--- src/rtl/powlib_crdtx.sv ---
// ============================================================================
// powlib_crdtx -- credit-based stream transmitter
//
// Sending end of a push-only link whose receiver is a FIFO of depth D.
// The block holds one credit per free receiver slot and never pushes a word
// without holding a credit. The receiver hands back one credit per pop via
// crdret.
//
// Parameters
//   W   data width in bits
//   D   receiver FIFO depth, equal to the credit count after reset (D >= 1)
//   WC  credit counter width, wide enough to hold the value D (derived)
//
// Ports
//   clk     in   1    clock
//   rst     in   1    synchronous reset, active-high
//   wrdata  in   W    upstream data
//   wrvld   in   1    upstream valid
//   wrrdy   out  1    upstream ready (function of registered state only)
//   txdata  out  W    link data, registered, holds while txvld is low
//   txvld   out  1    link push strobe, registered, one word per high cycle
//   crdret  in   1    credit return, one credit per high cycle
//   crdcnt  out  WC   credits currently held
//   crderr  out  1    sticky: credit returned while all D credits were held
//
// Build option
//   POWLIB_CRDTX_SKID_EN  when defined, a one-entry input register sits
//                         between upstream and the link (latency 2, still
//                         1 word/cycle). When undefined, words go straight
//                         from the upstream port to the link (latency 1).
// ============================================================================
module powlib_crdtx #(
    parameter  int W  = 16,
    parameter  int D  = 8,
    localparam int WC = $clog2(D + 1)
) (
    input  logic          clk,
    input  logic          rst,
    input  logic [W-1:0]  wrdata,
    input  logic          wrvld,
    output logic          wrrdy,
    output logic [W-1:0]  txdata,
    output logic          txvld,
    input  logic          crdret,
    output logic [WC-1:0] crdcnt,
    output logic          crderr
);

    // Credit count constants at counter width.
    localparam logic [WC-1:0] CRD_FULL = WC'(D);
    localparam logic [WC-1:0] CRD_ZERO = WC'(0);
    localparam logic [WC-1:0] CRD_ONE  = WC'(1);

    // ------------------------------------------------------------------
    // State
    // ------------------------------------------------------------------
    logic [WC-1:0] crdcnt_q, crdcnt_d;
    logic          crderr_q, crderr_d;
    logic          txvld_q,  txvld_d;
    logic [W-1:0]  txdata_q, txdata_d;

`ifdef POWLIB_CRDTX_SKID_EN
    logic [W-1:0]  skdata_q, skdata_d;
    logic          skvld_q,  skvld_d;
`endif

    // Combinational helpers
    logic          have_crd_s;   // at least one credit held
    logic          send_s;       // a word is launched onto the link this cycle
    logic [W-1:0]  send_data_s;  // the word being launched
    logic [WC-1:0] crd_eff_s;    // credits left after this cycle's send

    // Ready, send decision and source of the launched word.
    always_comb begin
        have_crd_s = (crdcnt_q != CRD_ZERO);
`ifdef POWLIB_CRDTX_SKID_EN
        // The skid entry launches whenever a credit is available; upstream
        // may refill it in the same cycle, which keeps full throughput.
        wrrdy       = !skvld_q || have_crd_s;
        send_s      = skvld_q && have_crd_s;
        send_data_s = skdata_q;
`else
        wrrdy       = have_crd_s;
        send_s      = wrvld && have_crd_s;
        send_data_s = wrdata;
`endif
    end

    // Credit bookkeeping: consume on send, restore on return, saturate at D.
    always_comb begin
        // send implies crdcnt_q != 0, so this subtraction cannot wrap.
        if (send_s) begin
            crd_eff_s = crdcnt_q - CRD_ONE;
        end else begin
            crd_eff_s = crdcnt_q;
        end

        crderr_d = crderr_q;
        if (crdret) begin
            if (crd_eff_s < CRD_FULL) begin
                crdcnt_d = crd_eff_s + CRD_ONE;
            end else begin
                // The receiver returned a credit we never gave out: drop it
                // and flag the protocol error until the next reset.
                crdcnt_d = crd_eff_s;
                crderr_d = 1'b1;
            end
        end else begin
            crdcnt_d = crd_eff_s;
        end
    end

    // Link output register: txdata only moves when a word is pushed.
    always_comb begin
        txvld_d = send_s;
        if (send_s) begin
            txdata_d = send_data_s;
        end else begin
            txdata_d = txdata_q;
        end
    end

`ifdef POWLIB_CRDTX_SKID_EN
    // Skid entry: capture on upstream handshake, empty after launch.
    always_comb begin
        skdata_d = skdata_q;
        skvld_d  = skvld_q;
        if (wrvld && wrrdy) begin
            skdata_d = wrdata;
            skvld_d  = 1'b1;
        end else if (send_s) begin
            skvld_d  = 1'b0;
        end else begin
            skvld_d  = skvld_q;
        end
    end
`endif

    // State registers with synchronous reset; reset drops any in-flight word.
    always_ff @(posedge clk) begin
        if (rst) begin
            crdcnt_q <= CRD_FULL;
            crderr_q <= 1'b0;
            txvld_q  <= 1'b0;
            txdata_q <= {W{1'b0}};
`ifdef POWLIB_CRDTX_SKID_EN
            skdata_q <= {W{1'b0}};
            skvld_q  <= 1'b0;
`endif
        end else begin
            crdcnt_q <= crdcnt_d;
            crderr_q <= crderr_d;
            txvld_q  <= txvld_d;
            txdata_q <= txdata_d;
`ifdef POWLIB_CRDTX_SKID_EN
            skdata_q <= skdata_d;
            skvld_q  <= skvld_d;
`endif
        end
    end

    assign crdcnt = crdcnt_q;
    assign crderr = crderr_q;
    assign txvld  = txvld_q;
    assign txdata = txdata_q;

endmodule
--- config.mk ---
export PLATFORM = ihp-sg13g2
export DESIGN_NAME = powlib_crdtx
export DESIGN_NICKNAME = d
export VERILOG_FILES = /design/src/rtl/powlib_crdtx.sv
export SDC_FILE = /design/constraint.sdc
export NUM_CORES = 1
export LEC_CHECK = 0
export ABC_AREA = 1
export BUFFER_PORTS_ARGS = -buffer_cell sg13g2_buf_2
export CORE_UTILIZATION = 26
export CTS_BUF_LIST = sg13g2_buf_8
export DETAILED_ROUTE_END_ITERATION = 8
export PLACE_DENSITY = 0.45
export RECOVER_POWER = 50
export SLEW_MARGIN = 20
export SYNTH_ARGS = -nofsm -noshare
export SYNTH_HDL_FRONTEND = slang
export SYNTH_SLANG_ARGS = --single-unit
--- constraint.sdc ---
create_clock -name clk -period 2.18 [get_ports clk]
set_clock_uncertainty 0.1 [all_clocks]
set_input_delay 0.327 -clock clk [delete_from_list [all_inputs] [get_ports clk]]
set_output_delay 0.327 -clock clk [all_outputs]
set_load 0.02 [all_outputs]
# Word-level counts from Yosys, hierarchy flattened
# Cells that the tools add are included.
totals:
  reg_bits: 22
  latchBits: 0
  mem_bits_rw: 0
  mem_bits_ro: 0
  input_bits: 20
  output_inout_bits: 23
  wordCells: 14
  mem_count: 0
op_classes:
  addsub: 2
  mul: 0
  div_mod_pow: 0
  magnitude_cmp: 1
  n_eq_ne: 0
  n_shift: 0
  mux: 3
  bitwise_logic: 1
  reduce_logical: 3
op_table:
  columns: ["op", "n"]
  rows:
  - ["4-bit 2-to-1 mux", 3]
  - ["4-bit by 1-bit adder with 4-bit output (second input constant)", 1]
  - ["4-bit less-than comparator (second input constant)", 1]
  - ["4-bit nonzero test", 1]
  - ["4-bit by 1-bit subtractor with 4-bit output (second input constant)", 1]
  - ["2-bit AND reduction", 1]
  - ["1-bit logical AND", 1]
  - ["1-bit NOT", 1]

# Logic depth before layout (Yosys ltp)
# Gate-level depths: netlist of the first run.
logic_depth:
  word_depth: 6
  depth_mapped: 9
  ltp_nobuf: 9

# Worst setup path before layout of the first run
# No wires, ideal clock.
synth_path:
  path_type: "register to register"
  from: "register crdcnt_q[2], in the netlist crdcnt[2]"
  to: "register crdcnt_q[2], in the netlist crdcnt[2]"
  setup_time_ns: 0.118
  t_arrival_ns: 0.983
  required_time_ns: 1.962
  path_slack_ns: 0.979
  stages_incl_launch_ff: 10
  path_buffers: 0
  synth_period_minus_slack_ns: 1.201
  path_cell_list: "dfrbpq_1 nor2_2 nand3_1 nand3_1 nand2_1 nand2_2 nand2_2 nand2_2 nand2_2 nor2b_2"
synth_between:
  elab_chain_cells: 6
  elab_cells_between_ends: 8
  cone_classes: "add/sub: 2; order compare: 1; mux: 3; reduce/logical: 2"
synth_rtl:
  columns: ["element", "line", "text"]
  rows:
  - ["start: declaration", "57", "logic [WC-1:0] crdcnt_q, crdcnt_d;"]
  - ["start signal: assignment", "151", "crdcnt_q <= crdcnt_d;"]
  - ["4-bit nonzero test *", "75", "have_crd_s = (crdcnt_q != CRD_ZERO);"]
  - ["named net wrrdy", "41", "output logic wrrdy,"]
  - ["1-bit logical AND *", "84", "send_s = wrvld && have_crd_s;"]
  - ["4-bit 2-to-1 mux *", "92", "if (send_s) begin"]
  - ["4-bit by 1-bit adder with 4-bit output / 4-bit less-than comparator (equally long branches)", "101, 100", null]
  - ["4-bit 2-to-1 mux", "100", "if (crd_eff_s < CRD_FULL) begin"]
  - ["4-bit 2-to-1 mux *", "99", "if (crdret) begin"]
# Mark *: on every way through the listed nets, which the timed path passes. The rest lies on a longest branch.
# A chain may end at the register's enable or synchronous reset.

# Final worst setup path of the first run
layout_path:
  from: "register crdcnt_q[2], in the netlist crdcnt[2]"
  to: "register txdata_q[13], in the netlist txdata[13]"
layout_between:
  elab_chain_cells: 2
layout_rtl:
  columns: ["element", "line", "text"]
  rows:
  - ["4-bit nonzero test", "75", null]
  - ["1-bit logical AND", "84", null]
  - ["end signal: assignment", "145", "txdata_q <= {W{1'b0}};"]
  - ["end signal: assignment", "154", "txdata_q <= txdata_d;"]
  - ["end: declaration", "60", "logic [W-1:0] txdata_q, txdata_d;"]
# Every way passes these cells.

==> impl_results.html, run 1 <==
<table>
<tr><th>Metric</th><th>Value</th></tr>
<tr><th colspan="2">Cells and area</th></tr>
<tr><td>Number of fill cells in the layout</td><td>455</td></tr>
<tr><td>Nets</td><td>slightly above 200</td></tr>
<tr><td>Antenna diode count</td><td>0</td></tr>
<tr><td>Highest-count cells in the layout ignoring fill and taps</td><td>sg13g2_buf_1, sg13g2_inv_1, sg13g2_dfrbpq_1, sg13g2_tiehi, sg13g2_buf_2</td></tr>
<tr><td>Layout overhead on the synthesized area</td><td>34.0%</td></tr>
<tr><td>Most frequent standard cell in the layout excluding fill and tap cells</td><td>sg13g2_buf_1</td></tr>
<tr><td>Utilization of the core after routing</td><td>0.371</td></tr>
<tr><td>Share of cells above drive strength 1</td><td>0.193</td></tr>
<tr><th colspan="2">Routing</th></tr>
<tr><td>DRC violations left</td><td>0</td></tr>
<tr><td>Post-detailed-routing wire length</td><td>between 3000 and 4000 µm</td></tr>
<tr><td>Final antenna-violating net count</td><td>0</td></tr>
<tr><td>Number of detailed-routing iterations run before antenna repair</td><td>4</td></tr>
<tr><td>Detail-routed via count per cell</td><td>about 4.7</td></tr>
<tr><td>Routed len/inst</td><td>20.5 µm</td></tr>
<tr><td>Violation count after the first detailed-route iteration</td><td>43</td></tr>
<tr><td>Routed vias</td><td>between 800 and 900</td></tr>
<tr><th colspan="2">Worst setup path</th></tr>
<tr><td>Critical Setup Path Class</td><td>flop to flop</td></tr>
<tr><td>Total buffers and inverters traversed by the critical path</td><td>2</td></tr>
<tr><td>Slowest CP cell</td><td>sg13g2_dfrbpq_1</td></tr>
<tr><td>Startpoint of the worst setup timing path</td><td>crdcnt[2]</td></tr>
<tr><td>Worst-path fanout max</td><td>8</td></tr>
<tr><td>Data arrival time of the critical path</td><td>about 1300 ps</td></tr>
<tr><td>Largest delay contributor family on the critical path</td><td>simple AND/OR/NAND/NOR gates</td></tr>
<tr><td>Reg-to-reg startpoint</td><td>crdcnt[2]</td></tr>
<tr><td>Worst stage delay on the critical path</td><td>approximately 190 ps</td></tr>
<tr><td>Startpoint types</td><td>flop</td></tr>
<tr><td>Cell-by-cell trace of the critical path</td><td>nor2_1, nand3_1, nand2_1, buf_1, buf_1, o21ai_1, a21oi_1</td></tr>
<tr><td>Crit path top cell by count</td><td>sg13g2_buf_1</td></tr>
<tr><td>Critical Path Sink Type</td><td>flop</td></tr>
<tr><td>Required @ worst endpoint</td><td>approximately 2100 ps</td></tr>
<tr><th colspan="2">Clock network</th></tr>
<tr><td>Hold buffer count at cts</td><td>0</td></tr>
<tr><td>Maximum number of buffers from clock root to sink</td><td>2</td></tr>
<tr><td>CTS-repair resized insts</td><td>0</td></tr>
<tr><td>CTS tree</td><td>done</td></tr>
<tr><td>Clock latency on the worst-skew pair</td><td>140 ps</td></tr>
<tr><td>H-tree levels</td><td>2</td></tr>
<tr><td>Clock-pin transition on the worst setup and hold timing paths</td><td>approximately 30 ps</td></tr>
<tr><td>Number of clock buffers inserted by TritonCTS</td><td>5</td></tr>
<tr><td>Root Buffer Master</td><td>sg13g2_buf_8</td></tr>
<tr><td>TritonCTS Sinks</td><td>22</td></tr>
<tr><td>Postcts setup bufs</td><td>0</td></tr>
<tr><th colspan="2">Floorplanning</th></tr>
<tr><td>Core box area</td><td>~6700 µm²</td></tr>
<tr><td>Die area</td><td>roughly 14000 µm²</td></tr>
<tr><td>Number of tap cells inserted</td><td>0</td></tr>
<tr><td>I/O pin total</td><td>43</td></tr>
<tr><td>Y dimension of the die</td><td>approximately 120 µm</td></tr>
<tr><td>Cell Rows</td><td>21</td></tr>
<tr><td>Starting utilization of the core area</td><td>0.277</td></tr>
<tr><td>Die span in x</td><td>119 µm</td></tr>
<tr><th colspan="2">Global route</th></tr>
<tr><td>Overall routing resource usage</td><td>0.0399</td></tr>
<tr><td>Pin count of the biggest net entering global routing</td><td>9</td></tr>
<tr><td>Wire length of the first global-routing pass</td><td>5960 µm</td></tr>
<tr><td>Antenna violations before repair</td><td>0</td></tr>
<tr><td>Remaining Overflow, GRT</td><td>0</td></tr>
<tr><td>Via count of the first global-routing pass</td><td>929</td></tr>
<tr><th colspan="2">STA</th></tr>
<tr><td>Finish-stage setup viols</td><td>0</td></tr>
<tr><td>Final clock period utilization by the worst path</td><td>0.630</td></tr>
<tr><td>Final hold viol count</td><td>0</td></tr>
<tr><td>Final-report max-slew violation count</td><td>0</td></tr>
<tr><td>Setup WS post-layout</td><td>about 800 ps</td></tr>
<tr><td>Final total negative setup slack</td><td>0 ps</td></tr>
<tr><td>Worst slew slack as a fraction of its limit</td><td>0.920</td></tr>
<tr><td>Pins over their fanout limit</td><td>0</td></tr>
<tr><td>Measured slew at the worst slew-check pin</td><td>about 200 ps</td></tr>
<tr><td>Setup repair after global routing missed its margin</td><td>false</td></tr>
<tr><td>Final critical path time including I/O delays and setup</td><td>1370 ps</td></tr>
<tr><td>Peak Freq</td><td>~0.73 GHz</td></tr>
<tr><th colspan="2">Pwr</th></tr>
<tr><td>Worst IR Drop VDD</td><td>approximately 0.0030 V</td></tr>
<tr><td>Pwr dens</td><td>439 nW/µm²</td></tr>
<tr><td>Static Leak</td><td>between 200 and 300 nW</td></tr>
<tr><th colspan="2">Logic synthesis</th></tr>
<tr><td>Post-synthesis area per instance</td><td>approximately 16 µm²</td></tr>
<tr><td>YS warnings</td><td>1</td></tr>
<tr><td>Leading register cell type out of synthesis</td><td>sg13g2_dfrbpq_1</td></tr>
<tr><td>Number of library cell types mapped by synthesis</td><td>19</td></tr>
<tr><td>Post-synthesis sequential area ratio</td><td>0.583</td></tr>
<tr><td>Area of the mapped netlist</td><td>approximately 1800 µm²</td></tr>
<tr><td>Total of flip-flops plus latches after synthesis</td><td>22</td></tr>
<tr><td>Post-Synthesis Cells</td><td>114</td></tr>
<tr><th colspan="2">Place</th></tr>
<tr><td># port buffers</td><td>42</td></tr>
<tr><td>Routability Congestion</td><td>roughly 0.52</td></tr>
<tr><td>DP HPWL</td><td>between 3000 and 4000 µm</td></tr>
<tr><td>DP Worst Slack</td><td>881 ps</td></tr>
<tr><th colspan="2">Status</th></tr>
<tr><td>Run status</td><td>finished clean</td></tr>
<tr><th colspan="2">Hold path</th></tr>
<tr><td>Class of the tightest hold or removal check</td><td>flop to flop</td></tr>
<tr><td>Worst hold start</td><td>txdata[14]</td></tr>
<tr><th colspan="2">Job</th></tr>
<tr><td>Max-capacitance violation count</td><td>0</td></tr>
</table>
[layout make-up]
cell class | instances | area [µm²] | share of cell area
Sequential cell | 22 | 1080 | 0.435
Clock inverter | 2 | 10.9 | 0.00440
Inverter | 22 | 127 | 0.0513
Timing Repair Buffer | 49 | 396 | 0.160
Clock buffer | 5 | 118 | 0.0476
Tie cell | 22 | 160 | 0.0645
Multi-Input combinational cell | 65 | 588 | 0.237
[per-layer routing]
layer | wire length [µm] | track usage | up-vias
Metal1 | - | - | 509
Metal4 | 30 | 0 | 0
Metal2 | 2180 | 0.101 | 361
Metal5 | 0 | 0 | -
Metal3 | 1630 | 0.0630 | 10
[worst paths after layout]
path,slack (ps),depth (start not counted),to
max,810,7,txdata[13]
min,190,2,txdata[14]
max reg2reg,810,7,txdata[13]
min reg2reg,190,2,txdata[14]
[kinds of logic after synthesis]
logic type,count (synthesis),synth area share
other,1,0.00393
AOI/OAI and AO/OA,35,0.172
buffers and inverters,26,0.0913
DFF,22,0.583
and+or+nand+nor,29,0.142
xor gates and xnor gates,1,0.00785
[state kept, by name, indices dropped and copies added, names as in the netlist]
register  cells
txvld         1
txdata       16
crderr        1
crdcnt        4
[tightest hold or removal path: stages (launching register included)]
cell	delay, ps
sg13g2_dfrbpq_1	170
sg13g2_inv_1	30
sg13g2_a21oi_1	50
[synth_stat cells, types with 2 or more instances]
master           instances  share of area
sg13g2_nand2_2           6          0.035
sg13g2_inv_1            20          0.059
sg13g2_nor2_1            5          0.020
sg13g2_buf_2             3          0.015
sg13g2_nand3_1           4          0.020
sg13g2_nand2b_1          2         0.0098
sg13g2_nand2_1           6          0.024
sg13g2_nor2_2            2          0.012
sg13g2_dfrbpq_1         22           0.58
sg13g2_a21oi_1          19          0.093
sg13g2_o21ai_1          16          0.079
sg13g2_nor3_1            2         0.0098
[where the power goes]
part           switching [mW]  internal (mW)  total, mW
logic                   0.121         0.0646      0.185
clock network           0.105          0.172      0.277
registers              0.0176          0.607      0.625
total                   0.243          0.843       1.09
[metrics by stage]
step | instances | power (mW) | hold WS (ps) | area, µm²
after floorplan | 135 | 0.751 | 220 | 2000
after global placement | 180 | 0.825 | 175 | 2390
after detailed placement | 180 | 0.829 | 181 | 2390
after CTS | 187 | 1.11 | 189 | 2520
after global routing | 187 | 1.14 | 202 | 2480
final | 187 | 1.09 | 185 | 2480
(Power assumes the default switching activity.)
==> run 2, diff against run 1 <==
- clock period: 2.18 -> 1.4 ns (I/O delays scaled with it)
==> impl_results.html, run 2 (synthesis results as in run 1) <==
<table>
<tr><th>Metric</th><th>Value</th></tr>
<tr><th colspan="2">Status</th></tr>
<tr><td>Run status</td><td>finished clean</td></tr>
<tr><th colspan="2">STA</th></tr>
<tr><td>Worst slew slack as a fraction of its limit</td><td>0.923</td></tr>
<tr><td>Final hold viol count</td><td>0</td></tr>
<tr><td>Final total negative setup slack</td><td>0 ps</td></tr>
<tr><td>Final critical path time including I/O delays and setup</td><td>approximately 1100 ps</td></tr>
<tr><td>Pins over their fanout limit</td><td>0</td></tr>
<tr><td>Setup repair after global routing missed its margin</td><td>false</td></tr>
<tr><td>Measured slew at the worst slew-check pin</td><td>approximately 190 ps</td></tr>
<tr><td>Finish-stage setup viols</td><td>0</td></tr>
<tr><td>Post-Route Hold Slack</td><td>126 ps</td></tr>
<tr><td>Setup WS post-layout</td><td>between 200 and 300 ps</td></tr>
<tr><td>Final clock period utilization by the worst path</td><td>0.820</td></tr>
<tr><td>Final-report max-slew violation count</td><td>0</td></tr>
<tr><td>Peak Freq</td><td>slightly below 0.9 GHz</td></tr>
<tr><th colspan="2">Worst setup path</th></tr>
<tr><td>Largest delay contributor family on the critical path</td><td>simple AND/OR/NAND/NOR gates</td></tr>
<tr><td>Worst-path fanout max</td><td>4</td></tr>
<tr><td>Critical Path Sink Type</td><td>flop</td></tr>
<tr><td>Depth of the worst register-to-register path</td><td>8</td></tr>
<tr><td>Data arrival time of the critical path</td><td>1070 ps</td></tr>
<tr><td>Cell-by-cell trace of the critical path</td><td>nor2_2, nand3_1, nand3_1, nand2_1, nand2_1, nor2_2, nand2_2, nor2b_2</td></tr>
<tr><td>Required @ worst endpoint</td><td>1330 ps</td></tr>
<tr><td>Startpoint types</td><td>flop</td></tr>
<tr><td>Number of logic stages on the critical path including buffering</td><td>8</td></tr>
<tr><td>Critical Setup Path Class</td><td>flop to flop</td></tr>
<tr><td>Worst stage delay on the critical path</td><td>roughly 220 ps</td></tr>
<tr><td>Slowest CP cell</td><td>sg13g2_dfrbpq_1</td></tr>
<tr><td>Total buffers and inverters traversed by the critical path</td><td>0</td></tr>
<tr><th colspan="2">Global route</th></tr>
<tr><td>Global-route track usage on Metal4</td><td>0</td></tr>
<tr><td>Metal2 track demand over resource in global routing</td><td>0.0895</td></tr>
<tr><td>Wire length of the first global-routing pass</td><td>5730 µm</td></tr>
<tr><td>Remaining Overflow, GRT</td><td>0</td></tr>
<tr><td>Routing layer with the top usage in global route</td><td>Metal2</td></tr>
<tr><td>Pin count of the biggest net entering global routing</td><td>9</td></tr>
<tr><td>Overall routing resource usage</td><td>0.0380</td></tr>
<tr><td>Antenna violations before repair</td><td>0</td></tr>
<tr><td>Via count of the first global-routing pass</td><td>~930</td></tr>
<tr><td>Metal3 Use GR</td><td>0.0651</td></tr>
<tr><th colspan="2">Pwr</th></tr>
<tr><td>Static Leak</td><td>between 200 and 300 nW</td></tr>
<tr><td>Switching Power</td><td>roughly 0.38 mW</td></tr>
<tr><td>Internal power</td><td>1.31 mW</td></tr>
<tr><td>Combinational power share</td><td>0.168</td></tr>
<tr><td>Worst IR Drop VDD</td><td>around 0.0038 V</td></tr>
<tr><td>Pwr dens</td><td>~680 nW/µm²</td></tr>
<tr><td>Proportion of total power due to net switching</td><td>0.222</td></tr>
<tr><td>Design Power</td><td>about 1.7 mW</td></tr>
<tr><td>Power share of the sequential group</td><td>0.578</td></tr>
<tr><td>Clock group share of total power</td><td>0.254</td></tr>
<tr><th colspan="2">Clock network</th></tr>
<tr><td>TritonCTS Sinks</td><td>22</td></tr>
<tr><td>Postcts setup bufs</td><td>0</td></tr>
<tr><td>CTS-repair resized insts</td><td>0</td></tr>
<tr><td>Hold buffer count at cts</td><td>0</td></tr>
<tr><td>Maximum number of buffers from clock root to sink</td><td>2</td></tr>
<tr><td>Number of clock buffers inserted by TritonCTS</td><td>5</td></tr>
<tr><td>Clock-pin transition on the worst setup and hold timing paths</td><td>about 30 ps</td></tr>
<tr><td>H-tree levels</td><td>2</td></tr>
<tr><td>Root Buffer Master</td><td>sg13g2_buf_8</td></tr>
<tr><td>CTS tree</td><td>done</td></tr>
<tr><td>Clock latency on the worst-skew pair</td><td>140 ps</td></tr>
<tr><th colspan="2">Floorplanning</th></tr>
<tr><td>Number of tap cells inserted</td><td>0</td></tr>
<tr><td>Core box area</td><td>between 6000 and 7000 µm²</td></tr>
<tr><td>Starting utilization of the core area</td><td>0.277</td></tr>
<tr><td>I/O pin total</td><td>43</td></tr>
<tr><td>Cell Rows</td><td>21</td></tr>
<tr><td>Die span in x</td><td>~120 µm</td></tr>
<tr><td>Y dimension of the die</td><td>119 µm</td></tr>
<tr><td>Die area</td><td>approximately 14000 µm²</td></tr>
<tr><th colspan="2">Routing</th></tr>
<tr><td>Detail-routed via count per cell</td><td>roughly 4.6</td></tr>
<tr><td>Routed vias</td><td>between 800 and 900</td></tr>
<tr><td>Final antenna-violating net count</td><td>0</td></tr>
<tr><td>Routed len/inst</td><td>around 20 µm</td></tr>
<tr><td>Number of detailed-routing iterations run before antenna repair</td><td>4</td></tr>
<tr><td>Post-detailed-routing wire length</td><td>3730 µm</td></tr>
<tr><td>DRC violations left</td><td>0</td></tr>
<tr><td>Violation count after the first detailed-route iteration</td><td>7</td></tr>
<tr><th colspan="2">Cells and area</th></tr>
<tr><td>Nets</td><td>just over 200</td></tr>
<tr><td>Post-route design area</td><td>2480 µm²</td></tr>
<tr><td>Number of fill cells in the layout</td><td>~450</td></tr>
<tr><td>Highest-count cells in the layout ignoring fill and taps</td><td>sg13g2_buf_1, sg13g2_inv_1, sg13g2_dfrbpq_1, sg13g2_tiehi, sg13g2_buf_2</td></tr>
<tr><td>Area occupied by multi-input gates</td><td>a little under 600 µm²</td></tr>
<tr><td>Non-filler instance count after layout</td><td>roughly 190</td></tr>
<tr><td>Most frequent standard cell in the layout excluding fill and tap cells</td><td>sg13g2_buf_1</td></tr>
<tr><td>Area used by sequential logic in the layout</td><td>~1100 µm²</td></tr>
<tr><td>Antenna diode count</td><td>0</td></tr>
<tr><td>Utilization of the core after routing</td><td>0.372</td></tr>
<tr><td>Flip-flop count of the largest register, all copies and words added</td><td>16</td></tr>
<tr><td>Layout overhead on the synthesized area</td><td>34.2%</td></tr>
<tr><td>Share of cells above drive strength 1</td><td>0.193</td></tr>
<tr><th colspan="2">Place</th></tr>
<tr><td>Routability Congestion</td><td>~0.5</td></tr>
<tr><td>Total cell area at the placement stage</td><td>about 2400 µm²</td></tr>
<tr><td># port buffers</td><td>42</td></tr>
<tr><td>Number of cells after detailed placement</td><td>180</td></tr>
<tr><td>DP HPWL</td><td>between 3000 and 4000 µm</td></tr>
<tr><td>DP Worst Slack</td><td>236 ps</td></tr>
<tr><th colspan="2">Hold path</th></tr>
<tr><td>Worst Hold Path Cells</td><td>2</td></tr>
<tr><td>Class of the tightest hold or removal check</td><td>input pin to flop</td></tr>
<tr><th colspan="2">Job</th></tr>
<tr><td>Max-capacitance violation count</td><td>0</td></tr>
</table>
run 2: cell count changes in the layout (fill, tap and decap cells not counted):
cell	change
sg13g2_buf_1	+2
sg13g2_buf_2	-2
sg13g2_nand2_1	-1
sg13g2_nand2_2	+1
sg13g2_nor2_1	-1
sg13g2_nor2_2	+1
run 2: final cells by class:
| class | count | area share |
|---|---|---|
| Clock inverter | 2 | 0.00439 |
| Inverter | 22 | 0.0512 |
| Timing Repair Buffer | 49 | 0.158 |
| Sequential cell | 22 | 0.435 |
| Clock buffer | 5 | 0.0475 |
| Multi-Input combinational cell | 65 | 0.240 |
| Tie cell | 22 | 0.0644 |
run 2: final timing paths:
path	from	slack, ps	endpoint
worst max-delay path	crdcnt[0]	250	crdcnt[2]
worst min register to register	crderr	180	crderr
worst min-delay path	rst	130	crderr
worst max register to register	crdcnt[0]	250	crdcnt[2]
run 2: routing by layer:
layer | vias to the layer above | routed length (µm)
Metal1 | 506 | -
Metal2 | 348 | 2000
Metal3 | 7 | 1690
Metal4 | 0 | 42
Metal5 | - | 0
run 2: power groups by stage:
stage	logic, mW	clock network (mW)	registers, mW
floorplan	0.147	0	1.02
global placement	0.303	0	0.982
finish	0.284	0.429	0.975
CTS	0.307	0.443	0.978
global route	0.322	0.473	0.983
detailed placement	0.306	0	0.985
